### src/rtl/kernel_pkg.sv
// Shared types and constants for the spike decay-kernel scheduler.
// The kernel table holds round(255 * e^-((t-1)/2)) for t = 1..7, with entry 0 meaning "no spike".
package kernel_pkg;

    typedef enum logic [1:0] {
        ST_IDLE,
        ST_LOOKUP,
        ST_SEND,
        ST_DONE
    } state_e;

    localparam int T_SIZE_DEF = 3;
    localparam int Y_W_DEF    = 8;
    localparam int TAU_DEF    = 2;
    localparam int LUT_DEPTH  = 2 ** T_SIZE_DEF;

    localparam logic [Y_W_DEF-1:0] KERNEL_LUT [LUT_DEPTH] = '{
        8'd0, 8'd255, 8'd155, 8'd94, 8'd57, 8'd35, 8'd21, 8'd13
    };

    function automatic int ch_width(input int n);
        return (n > 1) ? $clog2(n) : 1;
    endfunction

endpackage

### src/rtl/kernel_scheduler_if.sv
// Output word handshake between the kernel scheduler and its consumer.
interface kernel_scheduler_if
    import kernel_pkg::*;
#(
    parameter int N_CH = 4,
    parameter int Y_W  = Y_W_DEF
);
    localparam int CH_W = ch_width(N_CH);

    logic            out_valid;
    logic            out_ready;
    logic [CH_W-1:0] out_ch;
    logic [Y_W-1:0]  out_val;

    modport master (output out_valid, output out_ch, output out_val, input out_ready);
    modport slave  (input out_valid, input out_ch, input out_val, output out_ready);

endinterface

### src/rtl/kernel_lut.sv
// Registered decay-kernel ROM: data_o follows addr_i one cycle after en_i is sampled high.
module kernel_lut
    import kernel_pkg::*;
#(
    parameter int T_SIZE = T_SIZE_DEF,
    parameter int Y_W    = Y_W_DEF,
    parameter int TAU    = TAU_DEF
) (
    input  logic              clk,
    input  logic              reset,
    input  logic              en_i,
    input  logic [T_SIZE-1:0] addr_i,
    output logic [Y_W-1:0]    data_o
);
    localparam int DEPTH = 2 ** T_SIZE;

    // The table in kernel_pkg is precomputed for one shape only; refuse anything else at elaboration.
    if (T_SIZE != T_SIZE_DEF || Y_W != Y_W_DEF || TAU != TAU_DEF) begin : g_cfg_check
        $error("kernel_lut: kernel table exists only for T_SIZE=3, Y_W=8, TAU=2");
    end

    logic [Y_W-1:0] rom [DEPTH];
    logic [Y_W-1:0] data_q;

    always_comb begin
        for (int i = 0; i < DEPTH; i++) begin
            rom[i] = Y_W'(KERNEL_LUT[i % LUT_DEPTH]);
        end
    end

    always_ff @(posedge clk) begin
        if (reset) begin
            data_q <= '0;
        end else if (en_i) begin
            data_q <= rom[addr_i];
        end
    end

    assign data_o = data_q;

endmodule

### src/rtl/kernel_scheduler.sv
// Time-multiplexed decay-kernel scheduler: per-channel elapsed-step counters, one shared LUT.
// Optional KSCHED_SKIP_IDLE_EN: visit only channels whose counter is non-zero.
module kernel_scheduler
    import kernel_pkg::*;
#(
    parameter int N_CH   = 4,
    parameter int T_SIZE = T_SIZE_DEF,
    parameter int Y_W    = Y_W_DEF,
    parameter int TAU    = TAU_DEF
) (
    input  logic               clk,
    input  logic               reset,
    input  logic [N_CH-1:0]    spike_in,
    input  logic               tick,
    kernel_scheduler_if.master out_if,
    output logic               step_done,
    output logic               overrun
);
    localparam int                CH_W  = ch_width(N_CH);
    localparam logic [T_SIZE-1:0] T_MAX = '1;

    state_e            state_q;
    logic [T_SIZE-1:0] t_q [N_CH];
    logic [T_SIZE-1:0] t_d [N_CH];
    logic [N_CH-1:0]   pending_q, pending_d, hit;
    logic [N_CH-1:0]   visit_tick, visit_busy;
    logic [CH_W-1:0]   ch_q, first_idx, next_idx;
    logic              first_found, next_found, tick_acc;
    logic              out_valid_q, step_done_q, overrun_q;
    logic [T_SIZE-1:0] lut_addr;
    logic [Y_W-1:0]    lut_data;

    // Counters only advance on a tick accepted in IDLE; same-cycle spikes count for that tick.
    always_comb begin
        tick_acc  = tick && (state_q == ST_IDLE);
        hit       = pending_q | spike_in;
        pending_d = tick_acc ? '0 : hit;
        for (int c = 0; c < N_CH; c++) begin
            t_d[c] = t_q[c];
            if (tick_acc) begin
                if (hit[c]) begin
                    t_d[c] = T_SIZE'(1);
                end else if (t_q[c] == T_MAX) begin
                    t_d[c] = '0;
                end else if (t_q[c] != '0) begin
                    t_d[c] = t_q[c] + T_SIZE'(1);
                end
            end
        end
    end

    always_comb begin
        for (int c = 0; c < N_CH; c++) begin
`ifdef KSCHED_SKIP_IDLE_EN
            visit_tick[c] = (t_d[c] != '0);
            visit_busy[c] = (t_q[c] != '0);
`else
            visit_tick[c] = 1'b1;
            visit_busy[c] = 1'b1;
`endif
        end
    end

    // Lowest visitable channel for a new step, and the next one above ch_q within a step.
    always_comb begin
        first_found = 1'b0;
        first_idx   = '0;
        next_found  = 1'b0;
        next_idx    = '0;
        for (int c = N_CH - 1; c >= 0; c--) begin
            if (visit_tick[c]) begin
                first_found = 1'b1;
                first_idx   = CH_W'(c);
            end
            if (visit_busy[c] && (c > int'(ch_q))) begin
                next_found = 1'b1;
                next_idx   = CH_W'(c);
            end
        end
    end

    assign lut_addr = t_q[ch_q];

    kernel_lut #(
        .T_SIZE (T_SIZE),
        .Y_W    (Y_W),
        .TAU    (TAU)
    ) u_lut (
        .clk    (clk),
        .reset  (reset),
        .en_i   (state_q == ST_LOOKUP),
        .addr_i (lut_addr),
        .data_o (lut_data)
    );

    always_ff @(posedge clk) begin
        if (reset) begin
            state_q     <= ST_IDLE;
            ch_q        <= '0;
            out_valid_q <= 1'b0;
            step_done_q <= 1'b0;
            overrun_q   <= 1'b0;
            pending_q   <= '0;
            for (int c = 0; c < N_CH; c++) begin
                t_q[c] <= '0;
            end
        end else begin
            pending_q   <= pending_d;
            step_done_q <= 1'b0;
            for (int c = 0; c < N_CH; c++) begin
                t_q[c] <= t_d[c];
            end
            if (tick && (state_q != ST_IDLE)) begin
                overrun_q <= 1'b1;
            end
            case (state_q)
                ST_IDLE: begin
                    if (tick) begin
                        if (first_found) begin
                            state_q <= ST_LOOKUP;
                            ch_q    <= first_idx;
                        end else begin
                            state_q     <= ST_DONE;
                            step_done_q <= 1'b1;
                        end
                    end
                end
                ST_LOOKUP: begin
                    state_q     <= ST_SEND;
                    out_valid_q <= 1'b1;
                end
                ST_SEND: begin
                    if (out_if.out_ready) begin
                        out_valid_q <= 1'b0;
                        if (next_found) begin
                            state_q <= ST_LOOKUP;
                            ch_q    <= next_idx;
                        end else begin
                            state_q     <= ST_DONE;
                            step_done_q <= 1'b1;
                        end
                    end
                end
                ST_DONE: begin
                    state_q <= ST_IDLE;
                end
                default: begin
                    state_q <= ST_IDLE;
                end
            endcase
        end
    end

    assign out_if.out_valid = out_valid_q;
    assign out_if.out_ch    = ch_q;
    assign out_if.out_val   = lut_data;
    assign step_done        = step_done_q;
    assign overrun          = overrun_q;

endmodule

### src/flat_wrapper.sv
// flat-port wrapper written by rule: the top's interface ports become plain ports
module kernel_scheduler_flat import kernel_pkg::*;
#(
    parameter int N_CH   = 4,
    parameter int T_SIZE = T_SIZE_DEF,
    parameter int Y_W    = Y_W_DEF,
    parameter int TAU    = TAU_DEF
)
  (clk, reset, spike_in, tick, step_done, overrun, out_if_out_valid, out_if_out_ch, out_if_out_val, out_if_out_ready);
  kernel_scheduler_if #(.N_CH(N_CH), .Y_W(Y_W)) out_if_i ();
  input  logic clk;
  input  logic reset;
  input  logic [N_CH-1:0] spike_in;
  input  logic tick;
  output logic step_done;
  output logic overrun;
  output wire logic [$bits(out_if_i.out_valid)-1:0] out_if_out_valid;
  output wire logic [$bits(out_if_i.out_ch)-1:0] out_if_out_ch;
  output wire logic [$bits(out_if_i.out_val)-1:0] out_if_out_val;
  input wire logic [$bits(out_if_i.out_ready)-1:0] out_if_out_ready;
  assign out_if_out_valid = out_if_i.out_valid;
  assign out_if_out_ch = out_if_i.out_ch;
  assign out_if_out_val = out_if_i.out_val;
  assign out_if_i.out_ready = out_if_out_ready;
  kernel_scheduler #(.N_CH(N_CH), .T_SIZE(T_SIZE), .Y_W(Y_W), .TAU(TAU)) u_core (.clk(clk), .reset(reset), .spike_in(spike_in), .tick(tick), .out_if(out_if_i), .step_done(step_done), .overrun(overrun));
endmodule
### config.mk
export PLATFORM = asap7
export DESIGN_NAME = kernel_scheduler_flat
export DESIGN_NICKNAME = d
export VERILOG_FILES = /design/src/rtl/kernel_pkg.sv /design/src/rtl/kernel_scheduler_if.sv /design/src/rtl/kernel_lut.sv /design/src/rtl/kernel_scheduler.sv /design/src/flat_wrapper.sv
export SDC_FILE = /design/constraint.sdc
export NUM_CORES = 1
export LEC_CHECK = 0
export BUFFER_PORTS_ARGS = -buffer_cell BUFx2_ASAP7_75t_R
export CORE_AREA = 1 1 6.4 9.3
export CORNER = TC
export CTS_CLUSTER_SIZE = 24
export DETAILED_ROUTE_END_ITERATION = 7
export DIE_AREA = 0 0 7.4 10.3
export GPL_TIMING_DRIVEN = 0
export PLACE_DENSITY = 0.78
export SYNTH_ARGS = -nofsm -noshare
export SYNTH_HDL_FRONTEND = slang
export SYNTH_SLANG_ARGS = --single-unit
### constraint.sdc
# times in ps, capacitances in fF
create_clock -name clk -period 350 [get_ports clk]
set_clock_uncertainty 15 [all_clocks]
set_input_delay 52.5 -clock clk [delete_from_list [all_inputs] [get_ports clk]]
set_output_delay 52.5 -clock clk [all_outputs]
set_load 5 [all_outputs]
# ---- Word-level counts from Yosys, hierarchy flattened
# Memories as Yosys holds them, arrays and structs flattened. A register that Yosys moved wholly into a read port is not among the register bits.
# Index checks and enable logic that the tools add are counted.
dict set report word_totals {
  reg_bits 11
  ramBits 12
  romBits 64
  in_bits 8
  out_inout_bits 13
  word_cells 90
  mem_count 2
}
dict set report classes {
  n_addsub 4
  n_lt_le_gt_ge 3
  eq_ne 10
  mux 42
  bitwise 8
  reduce_logical 15
}
# name depth word_bits rd rd_ports_with_merged_regs wr line_no
set mem_list {}
lappend mem_list {{(name not given)} 8 8 1 1 0 kernel_lut.sv:35} ;# data_q <= rom[addr_i];
lappend mem_list {u_core.t_q 4 3 5 1 4 kernel_scheduler.sv:23} ;# logic [T_SIZE-1:0] t_q [N_CH];
# op n
set op_table {}
lappend op_table {{$mux 3} 20}
lappend op_table {{$mux 2} 11}
lappend op_table {{$add 3x1->3 const B} 4}
lappend op_table {{$eq 3x3->1 const B} 4}
lappend op_table {{$reduce_bool 3->1} 4}
lappend op_table {{$mux 1} 8}
lappend op_table {{$pmux 2 s4} 1}
lappend op_table {{$reduce_bool 2->1} 3}
lappend op_table {{$eq 2x2->1 const B} 2}
lappend op_table {{$gt 2x2->1 const A} 2}
lappend op_table {{$ne 2x2->1 const B} 2}
lappend op_table {{$not 3->4} 1}
lappend op_table {{$or 1x1->1} 4}
lappend op_table {{$or 4x4->4} 1}
lappend op_table {{$pmux 2 s2} 1}
lappend op_table {{$reduce_and 2->1} 2}
lappend op_table {{$reduce_and 4->1} 1}
lappend op_table {{$reduce_or 3->1} 1}
lappend op_table {{$eq 2x1->1 const B} 1}
lappend op_table {{$gt 1x2->1 const A} 1}
lappend op_table {{$logic_and 1x1->1} 2}
lappend op_table {{$logic_not 2->1} 1}
lappend op_table {{$ne 2x1->1 const B} 1}
lappend op_table {{$not 1->1} 2}
lappend op_table {{other kinds (2)} 2}

# ---- Longest topological paths before layout
# Gate-level depths: netlist of run 1.
dict set report logic_depth {
  word_depth 9
  depth_mapped 6
  mapped_depth_nobuf 5
}

# ---- Hierarchy
# From an unflattened synthesis of run 1, not the netlist that was laid out.
dict set report hier_totals {
  cells_unflattened 202
  area_unflattened_um2 25.880
}
# module n_inst cells_per_inst area_per_inst_um2 seq_area_each_um2
set by_module_without_submodules {}
lappend by_module_without_submodules {kernel_scheduler 1 154 19.902 7.290}
lappend by_module_without_submodules {kernel_lut 1 48 5.978 2.333}

# ---- Worst setup path after synthesis of run 1
# Ideal clock, no wire load.
dict set report synth_timing {
  path_kind {register to register}
  from {register with a tool-made name}
  to {register u_core.u_lut.data_q[4], in the netlist u_core.u_lut.data_o[4]}
  setup_ps 6.8
  arrival_time_ps 239.2
  required_time_ps 328.2
  slack_ps 89.1
  stages_incl_launch_ff 7
  n_path_buf 1
  synth_period_minus_slack_ps 260.9
  cell_sequence {DFFHQNx1 BUFx6f NAND2x1 OA211x2 OR2x6 OR4x1 OA211x2}
}
# element line_no
set synth_rtl {}
lappend synth_rtl {{to (decl)} kernel_lut.sv:23} ;# logic [Y_W-1:0] data_q;

==> metrics.txt, run 1 <==
core region area=43.3 µm²; largest net degree at the start of global routing=11; clock share of power=30.9%; P_int=175 µW; Post-Syn Area per Cell=0.124 µm²; setup TNS=0 ps; # hold bufs at CTS=0; DR vias=1741; status=complete, no violations; Chip Width=7.40 µm; TritonCTS clock tree=done; fin area=28.2 µm²; Seq/Total Area, Yosys=39.8%; Synth Register Bits=33; leakage=0.0255 µW; Initial Util=55.8%; post-layout net count=230; Distinct cells, synth=27; Synth-to-Final Area Change=16.6%; Net Switching=67.0 µW; Ports=21; final hold violation count=0; Syn Nets=203; Worst-Margin Slew=71.5 ps; Fillers=218; DRT antenna net count=0; Setup Buffers After CTS=0; ant diodes=0; GP Congestion=0.491; worst skew pair latency=52 ps; fmax=3600 MHz; Async SR Flop Fraction=0%; drt drc=0; min-delay src=tick; crit path launch type=register; Placed Area=27.4 µm²; final WL=417 µm; cells after synthesis=195; max_cap viols=0; Synth Warn #=1; Final Setup Violations=0; Arr. time, crit path=311 ps; mean number of vias per cell=6.15; initial drt markers=17; fin crit period=278 ps; worst-case clock buffer depth=2; CTS resizes=0; Worst-path clk slew=32 ps; First-pass DRT Iterations=2; Worst EP required=384 ps; gr usage total=7.11%; layout cell share with drive strength beyond 1=36.8%; Flop pwr share=51.1%; top post-synthesis cells by area=DFFHQNx1 (40%), OA211x2 (7.2%), OA21x2 (6.8%), INVx1 (6.0%), NAND2x1 (5.1%); Worst setup EP type=register; HP Class=in2reg; Clock H-tree levels=2; Slew HR=77.7%; number of buffers created by CTS=5; P per Cell Area=8570 mW/mm²; first-pass GRT wire length=705 µm; CTS Root Cell=BUFx2; standard-cell row count=30; gr ovfl total=0; port bufs=20; die span in y=10.3 µm; Worst Path Max Fanout=10; WL/cell=1.47 µm; Synth area leader=DFFHQNx1; CTS sink count=33; Max Transition Viols Final=0; WS Path Type=reg2reg; Final Cycle Share=79.3%; post-synth top area share=39.8%; Comb power frac=18.0%; vias in the first global route=1722; top_reg_cell synth=DFFHQNx1; mapped cell area=24.2 µm²; DP HPWL=324 µm; Die ar.=76.2 µm²; RSZ-0062 raised after global routing=no; Sw Ratio=27.7%; Worst VDD drop=3890 µV
## registers in the layout (all words and copies together) (netlist names), named ones only
signal,flops
u_core.u_lut.data_o,8
u_core.state_q,2
u_core.out_if.out_ch,2
u_core.out_if.out_valid,1
u_core.t_q,12
u_core.pending_q,4
u_core.overrun,1
u_core.step_done,1
## metrics by stage
step | utilization (%) | std cells | worst slack [ps] | power [µW] | hold slack [ps]
3_5_place_dp | 63.2 | 275 | 80.8 | 172 | 38.9
5_1_grt | 65.1 | 283 | 69.0 | 248 | 1.17
4_1_cts | 65.1 | 283 | 73.5 | 243 | 2.37
2_1_floorplan | - | 195 | 89.1 | 163 | 36.8
6_report | 65.1 | 283 | 72.5 | 242 | 3.25
3_3_place_gp | 63.2 | 275 | 82.0 | 171 | 38.0
## power groups by stage
stage | clock network, µW | logic, µW | registers [µW]
after global routing | 78.6 | 45.4 | 124
after detailed placement | 0 | 43.3 | 128
after global placement | 0 | 42.7 | 128
after floorplan | 0 | 35.4 | 128
final | 74.7 | 43.4 | 123
after CTS | 75.5 | 43.5 | 123
## metal layers
| metal | global-route usage (%) | vias up | wire length, µm |
|---|---|---|---|
| M2 | 13.4 | 926 | 140 |
| M7 | 0 | - | 0 |
| M1 | - | 721 | - |
| M5 | 2.48 | 0 | 14 |
| M6 | 0 | 0 | 0 |
| M3 | 15.6 | 76 | 232 |
| M4 | 2.64 | 18 | 29 |
## critical path, cell delays in order, from the launching register on
cell      delay (ps)
DFFHQNx1          72
BUFx6f            29
NAND2x1            9
OA211x2           44
OR2x6             33
OR4x1             35
OA211x2           36
## synthesized netlist by cell type (2+ instances only)
library cell / count
OR5x1: 2
AOI21x1: 6
NAND2x1: 14
OR3x1: 5
AO32x1: 3
XNOR2x2: 2
OA21x2: 16
OA211x2: 15
NOR2x1: 10
DFFHQNx1: 33
AND2x2: 9
OAI21x1: 7
BUFx2: 6
AND5x1: 3
AND3x1: 6
INVx1: 33
AO21x1: 11
OR4x1: 5
## cells in the final DEF, fill, tap and decap left out, types with 2 or more instances in the layout
cell type,Yosys,final
INVx1,33,33
DFFHQNx1,33,33
BUFx2,6,31
OA21x2,16,16
OA211x2,15,15
NAND2x1,14,14
AO21x1,11,11
NOR2x1,10,10
AND2x2,9,9
OAI21x1,7,7
AOI21x1,6,6
AND3x1,6,6
OR4x1,5,5
OR3x1,5,5
AND5x1,3,3
AO32x1,3,3
XNOR2x2,2,2
OR5x1,2,2
BUFx4f,0,2
## final cells by class
type                    instances  area (µm²)  share of cell area (%)
multi-input cells             121        12.4                    44.1
flip-flops and latches         33        9.62                    34.1
well taps                      60        1.75                    6.21
repair buffers                 20        1.46                    5.17
inverters                      33        1.44                    5.12
clock buffers                   8       0.802                    2.85
plain buffers                   8       0.671                    2.38
## path summary, 6_finish.rpt
kind | endpoint | slack (ps) | depth (start not counted)
setup reg to reg | u_core.u_lut.data_o[4] | 72 | 6
hold reg to reg | u_core.overrun | 37 | 1
setup / recovery | u_core.u_lut.data_o[4] | 72 | 6
hold / removal | u_core.overrun | 3 | 3
## logic make-up after synthesis
kind of cell              count (synthesis)  synth area share, %
DFF                                      33                 39.8
buffers and inverters                    41                 8.75
and+or+nand+nor                          58                 22.5
xor gates and xnor gates                  2                 1.33
AOI/OAI and AO/OA                        61                 27.6
(Power assumes the default switching activity.)
==> run 2: changes to the inputs <==
--- a/config.mk
+++ b/config.mk
@@ -6,13 +6,13 @@
 export NUM_CORES = 1
 export LEC_CHECK = 0
 export BUFFER_PORTS_ARGS = -buffer_cell BUFx2_ASAP7_75t_R
-export CORE_AREA = 1 1 6.4 9.3
+export CORE_AREA = 1 1 6.7 9.7
 export CORNER = TC
 export CTS_CLUSTER_SIZE = 24
 export DETAILED_ROUTE_END_ITERATION = 7
-export DIE_AREA = 0 0 7.4 10.3
+export DIE_AREA = 0 0 7.7 10.7
 export GPL_TIMING_DRIVEN = 0
-export PLACE_DENSITY = 0.78
+export PLACE_DENSITY = 0.75
 export SYNTH_ARGS = -nofsm -noshare
 export SYNTH_HDL_FRONTEND = slang
 export SYNTH_SLANG_ARGS = --single-unit
==> constraint.sdc (replaced) <==
# times in ps, capacitances in fF
create_clock -name clk -period 240 [get_ports clk]
set_clock_uncertainty 15 [all_clocks]
set_input_delay 36 -clock clk [delete_from_list [all_inputs] [get_ports clk]]
set_output_delay 36 -clock clk [all_outputs]
set_load 5 [all_outputs]
==> run 2 against run 1 <==
  * The flow now finishes with violations (negative setup slack)
  * Fmax increased by 3.6%
  * Total power is 38% higher
  * Hold slack improved by 4.2 ps
  * Critical endpoint unchanged
  * Sequential share of layout area fell by 1.4 points
  * Register-to-register slack lost 100 ps
  * Die area up 8.1%
  * Via count rose by 1.9%
  * Combinational power rose by 60%
  * Flip-flop and latch count stayed put
  * Global-route usage shrank 0.52 points
==> metrics.txt, run 2 (synthesis gave the netlist of run 1 again) <==
Max Transition Viols Final=0 (unchanged); reg2reg path depth=6 (unchanged); gr usage total=6.60% (-0.52 points); Worst-Margin Slew=72.2 ps (+0.669 ps); Largest stage delay, worst path=71 ps (about the same); Initial Util=50.9% (-4.9 points); fin crit period=268 ps (-9.74 ps); first-pass GRT wire length=704 µm (-0.14%); largest net degree at the start of global routing=11 (unchanged); CTS Root Cell=BUFx2; Hold Path Sink=u_core.overrun; status=finished, violations left; Worst VDD drop=4530 µV (+16%); max_cap viols=0 (unchanged); number of buffers created by CTS=5 (unchanged); WL/cell=1.40 µm (-4.8%); min-delay src=tick; DRT antenna net count=0 (unchanged); initial drt markers=23 (+6); drt drc=0 (unchanged); Arr. time, crit path=300 ps (-11 ps); most common cell after layout, fill and taps aside=BUFx2; standard-cell row count=31 (+3.3%); reg-to-reg slack, setup=-28 ps (-100 ps); worst reg2reg path endpoint=u_core.u_lut.data_o[4]; port bufs=20 (unchanged); Slew HR=77.4% (-0.21 points); Final Cycle Share=112% (+32 points); DR vias=1774 (+1.9%); gr ovfl total=0 (unchanged); post-layout net count=243 (+5.7%); Synth-to-Final Area Change=21.8%; Clock H-tree levels=2 (unchanged); ant diodes=0 (unchanged); P per Cell Area=11300 mW/mm² (+32%); max reg flops=12 (unchanged); worst-case clock buffer depth=2 (unchanged); Ports=21 (unchanged); worst skew pair latency=50 ps (-2 ps); DP HPWL=309 µm (-4.7%); post-route total power=333 µW (+38%); CTS sink count=33 (unchanged); mean number of vias per cell=5.95 (-3.2%); ordered cell list for the critical path=BUFx6f > NAND2x1 > OA211x2 > OR2x6 > OR4x1 > OA211x2; Worst Path Max Fanout=6 (-4); final hold slack=7.50 ps (+4.25 ps); most used cell, CP=OA211x2; failing checks=negative setup slack; Worst path slowest cell=DFFHQNx1; fmax=3730 MHz (+3.6%); commonest cells after routing, fill and taps aside=BUFx2 (36), INVx1 (33), DFFHQNx1 (32); HP Class=in2reg; core region area=47.5 µm² (+9.6%); final hold violation count=0 (unchanged); RSZ-0062 raised after global routing=yes; final WL=418 µm (+0.24%); vias in the first global route=1735 (+0.75%); First-pass DRT Iterations=2 (unchanged); crit path launch type=register; Worst-path clk slew=28 ps (-4 ps); layout cell share with drive strength beyond 1=41.1% (+4.3 points); leakage=0.0279 µW (+9.2%); TritonCTS clock tree=done; Worst setup EP type=register; die span in y=10.7 µm (+3.9%); Die ar.=82.4 µm² (+8.1%); Largest Register=u_core.t_q; Final Setup Violations=8 (+8); worst setup margin=-27.8 ps (-100 ps); Worst Hold Path Cells=4 (+1); WS Path Type=reg2reg; GP Congestion=0.480 (-2.4%); Chip Width=7.70 µm (+4.1%); Worst EP required=272 ps (-111 ps)
-- run 2: cell count changes in the layout (fill, tap and decap cells not counted), moves of 2 or more --
cell and delta:
BUFx6f +4, BUFx3 +7, BUFx2 +5, BUFx4f -2
-- run 2: report_power, final --
group | total, µW | switching (µW) | internal (µW)
Sequential | 180 | 6.55 | 173
Clock | 83.5 | 50.2 | 33.4
Combinational | 69.3 | 36.8 | 32.5
-- run 2: per-stage QoR --
stage | setup slack [ps] | area [µm²] | utilization, % | std cells | TNS, ps
final | -27.8 | 29.4 | 62.0 | 298 | -125
after global routing | -34.7 | 29.4 | 62.0 | 298 | -181
after CTS | -29.3 | 28.8 | 60.7 | 292 | -117
after detailed placement | -28.4 | 27.5 | 57.9 | 277 | -252
after global placement | -27.8 | 27.5 | 57.9 | 277 | -239
after floorplan | -20.9 | 24.2 | - | 195 | -72.8
-- run 2: metal layers --
| metal | global-route usage (%) | up-vias | routed length, µm |
|---|---|---|---|
| M1 | - | 747 | - |
| M2 | 12.8 | 951 | 154 |
| M3 | 14.5 | 60 | 227 |
| M6 | 0 | 0 | 0 |
| M4 | 2.23 | 16 | 23 |
| M5 | 2.19 | 0 | 12 |
| M7 | 0 | - | 0 |
-- run 2: how the worst max path moves through the flow --
stage / slack, ps / endpoint / cells after the start / from
finish: -28 / u_core.u_lut.data_o[4] / 6 / register
global route: -35 / u_core.u_lut.data_o[4] / 6 / register
CTS: -29 / u_core.u_lut.data_o[4] / 6 / register
detailed placement: -28 / u_core.u_lut.data_o[4] / 6 / register
global placement: -28 / u_core.u_lut.data_o[4] / 6 / register
floorplan: -21 / u_core.u_lut.data_o[4] / 6 / register
-- run 2: layout make-up --
class                           count  area [µm²]
Clock buffer                        8       0.583
Sequential cell                    33        9.64
Timing Repair Buffer               33        2.58
Fill cell                         292        18.0
Multi-Input combinational cell    121        12.5
Buffer                              8       0.889
Tap cell                           62        1.81
Inverter                           33        1.44
-- run 2: what timing repair did --
item / 4_1_cts / 5_1_grt
cloned: 0 / 1
endpoints found under the hold margin: 4 / 0
gates resized for setup: 5 / 2
hold buffers: 4 / 0
setup buffers: 3 / 5
pin swaps: 0 / 5
endpoints found under the setup margin: 20 / 9
-- run 2: critical path: cells and delay by family, from the launching register on --
kind / cells / cell delay (ps)
AND/OR/NAND/NOR: 3 / 73
AO/OA/AOI/OAI: 2 / 79
buffers and inverters: 1 / 27
flip-flops: 1 / 71
==> run 3: changes to the inputs <==
==> constraint.sdc (replaced) <==
# times in ps, capacitances in fF
create_clock -name clk -period 230 [get_ports clk]
set_clock_uncertainty 15 [all_clocks]
set_input_delay 34.5 -clock clk [delete_from_list [all_inputs] [get_ports clk]]
set_output_delay 34.5 -clock clk [all_outputs]
set_load 5 [all_outputs]
==> run 3 against run 2 <==
  * The run still ends with negative setup slack unresolved
  * Sequential power rose by 4%
  * Total power rose by 14%
  * First-iteration DRC count rose by 87%
  * Sequential share of layout area fell by 0.93 points
  * Non-clock buffer count rose by 5
  * Via count fell by 0.51%
  * Fmax barely moved
  * Die area did not move
  * Global-route usage rose by 0.18 points
  * Setup slack got worse by 9.9 ps
  * Clock-buffer cell count did not move
  * Critical endpoint unchanged
==> metrics.txt, run 3 (synthesis gave the netlist of run 1 again) <==
status=finished, violations left; failing checks=negative setup slack; Synth-to-Final Area Change=25.3%; mean number of vias per cell=5.83 (-2.1%); DRT antenna net count=0 (unchanged); Die ar.=82.4 µm² (unchanged); number of buffers created by CTS=5 (unchanged); GP Congestion=0.483 (+0.73%); GRT busiest layer=M3; commonest cells after routing, fill and taps aside=INVx1 (33), BUFx2 (32), DFFHQNx1 (32); Arr. time, crit path=301 ps (about the same); Final Setup Violations=8 (unchanged); P_int=274 µW (+15%); standard-cell row count=31 (unchanged); first-pass GRT wire length=702 µm (-0.28%); pre-CTS WS=-38.9 ps (-10.5 ps); final hold violation count=0 (unchanged); M4 global-route usage=2.23% (unchanged); CTS sink count=33 (unchanged); ordered cell list for the critical path=BUFx3 > NAND2x1 > OA211x2 > AO21x1 > BUFx6f > OR4x1 > OA211x2; most common cell after layout, fill and taps aside=INVx1; Worst setup EP type=register; First-pass DRT Iterations=2 (unchanged); worst setup margin=-37.7 ps (-9.86 ps); DR vias=1765 (-0.51%); layout cell share with drive strength beyond 1=43.6% (+2.5 points); CTS Root Cell=BUFx2; port bufs=20 (unchanged); Worst VDD drop=6910 µV (+53%); Ports=21 (unchanged); WL/cell=1.45 µm (+3.1%); crit path launch type=register; fmax=3740 MHz (about the same); Slew HR=78.4% (+0.93 points); Comb power frac=20.3% (-0.5 points); DP HPWL=321 µm (+4.0%); fin area=30.3 µm² (+2.9%); max reg flops=12 (unchanged); Clock H-tree levels=2 (unchanged); worst skew pair latency=52 ps (+2 ps); Worst EP required=264 ps (-9 ps); Worst path slowest cell=DFFHQNx1; Net Switching=105 µW (+12%); vias in the first global route=1686 (-2.8%); P per Cell Area=12500 mW/mm² (+11%); post-layout net count=248 (+2.1%); drt drc=0 (unchanged); ant diodes=0 (unchanged); GR Util M3=16.0% (+1.5 points); largest net degree at the start of global routing=11 (unchanged); Final Cycle Share=116% (+4.8 points); Worst Path Max Fanout=7 (+1); Sw Ratio=27.6% (-0.47 points); initial drt markers=43 (+87%); most used cell, CP=OA211x2; TritonCTS clock tree=done; core region area=47.5 µm² (unchanged); Worst-Margin Slew=69.2 ps (-2.98 ps); setup TNS=-220 ps (-94.7 ps); Worst-path clk slew=31 ps (+3 ps); leakage=0.0292 µW (+4.7%); clock share of power=30.1% (+5.0 points); worst-case clock buffer depth=2 (unchanged); WS Path Type=reg2reg; Max Transition Viols Final=0 (unchanged); Chip Width=7.70 µm (unchanged); Largest stage delay, worst path=64 ps (-7 ps); RSZ-0062 raised after global routing=yes; HP Class=in2reg; gr usage total=6.78% (+0.18 points); Largest Register=u_core.t_q; gr ovfl total=0 (unchanged); fin crit period=268 ps (-0.140 ps); Initial Util=50.9% (unchanged); Placed Area=27.5 µm² (+0.16%); Flop pwr share=49.6% (-4.5 points); max_cap viols=0 (unchanged); post-route total power=379 µW (+14%); M2 GRT Util=11.1% (-1.8 points); die span in y=10.7 µm (unchanged); final WL=438 µm (+4.8%)
run 3: cell types whose count changed in the layout (fill, tap and decap cells not counted):
cell / before / now
BUFx10: 0 / 1
BUFx3: 8 / 14
AND2x2: 9 / 8
AND3x2: 0 / 1
AND2x4: 0 / 1
NOR2x1: 9 / 8
BUFx4f: 0 / 2
NOR2x2: 1 / 2
AND3x1: 6 / 5
NAND2x1: 14 / 13
BUFx2: 36 / 32
NAND2x2: 0 / 1
run 3: repair_timing:
| item | in CTS | in global routing |
|---|---|---|
| hold buffers | 4 | 0 |
| resized for setup | 8 | 1 |
| endpoints found under the hold margin | 4 | 0 |
| setup buffers | 5 | 9 |
| setup endpoints to repair | 22 | 12 |
| pin swaps | 1 | 3 |
run 3: stage by stage:
step	hold slack (ps)	cells	util (%)
final	4.48	303	63.8
after floorplan	22.3	195	-
after global placement	39.2	277	58.0
after global routing	3.90	303	63.8
after CTS	3.58	294	62.2
after detailed placement	39.3	277	58.0
run 3: critical path: cells and delay by family (launching register included):
| kind | cells | cell delay [ps] |
|---|---|---|
| AND/OR/NAND/NOR | 2 | 44 |
| flip-flops | 1 | 64 |
| AO/OA/AOI/OAI | 3 | 97 |
| buffers and inverters | 2 | 45 |
run 3: layer usage:
metal | routed length [µm] | share of wire (%) | up-vias
M2 | 146 | 33 | 937
M4 | 22 | 5.0 | 19
M3 | 249 | 57 | 52
M5 | 20 | 4.6 | 0
M7 | 0 | 0 | -
M6 | 0 | 0 | 0
M1 | - | - | 757
run 3: path summary, 6_finish.rpt:
check	from	end	slack, ps	cells past startpoint
worst max-delay path	register	u_core.u_lut.data_o[4]	-38	7
worst min-delay path	tick	u_core.overrun	4	4
worst max register to register	register	u_core.u_lut.data_o[4]	-38	7
worst min register to register	u_core.overrun	u_core.overrun	38	1
run 3: layout make-up:
| cell class | instances | area [µm²] |
|---|---|---|
| sequential | 33 | 9.64 |
| clock buffer | 8 | 0.802 |
| buffer | 8 | 0.948 |
| fill | 274 | 17.2 |
| timing repair buffer | 38 | 2.97 |
| tap | 62 | 1.81 |
| multi-input combinational | 121 | 12.7 |
| inverter | 33 | 1.44 |
run 3: power by group through the flow:
stage                     registers [µW]  clock network, µW  logic [µW]
after floorplan                      194                  0        54.6
after global placement               195                  0        66.4
after detailed placement             196                  0        66.7
after CTS                            188                115        73.7
after global routing                 189                119        80.5
final                                188                114        76.8
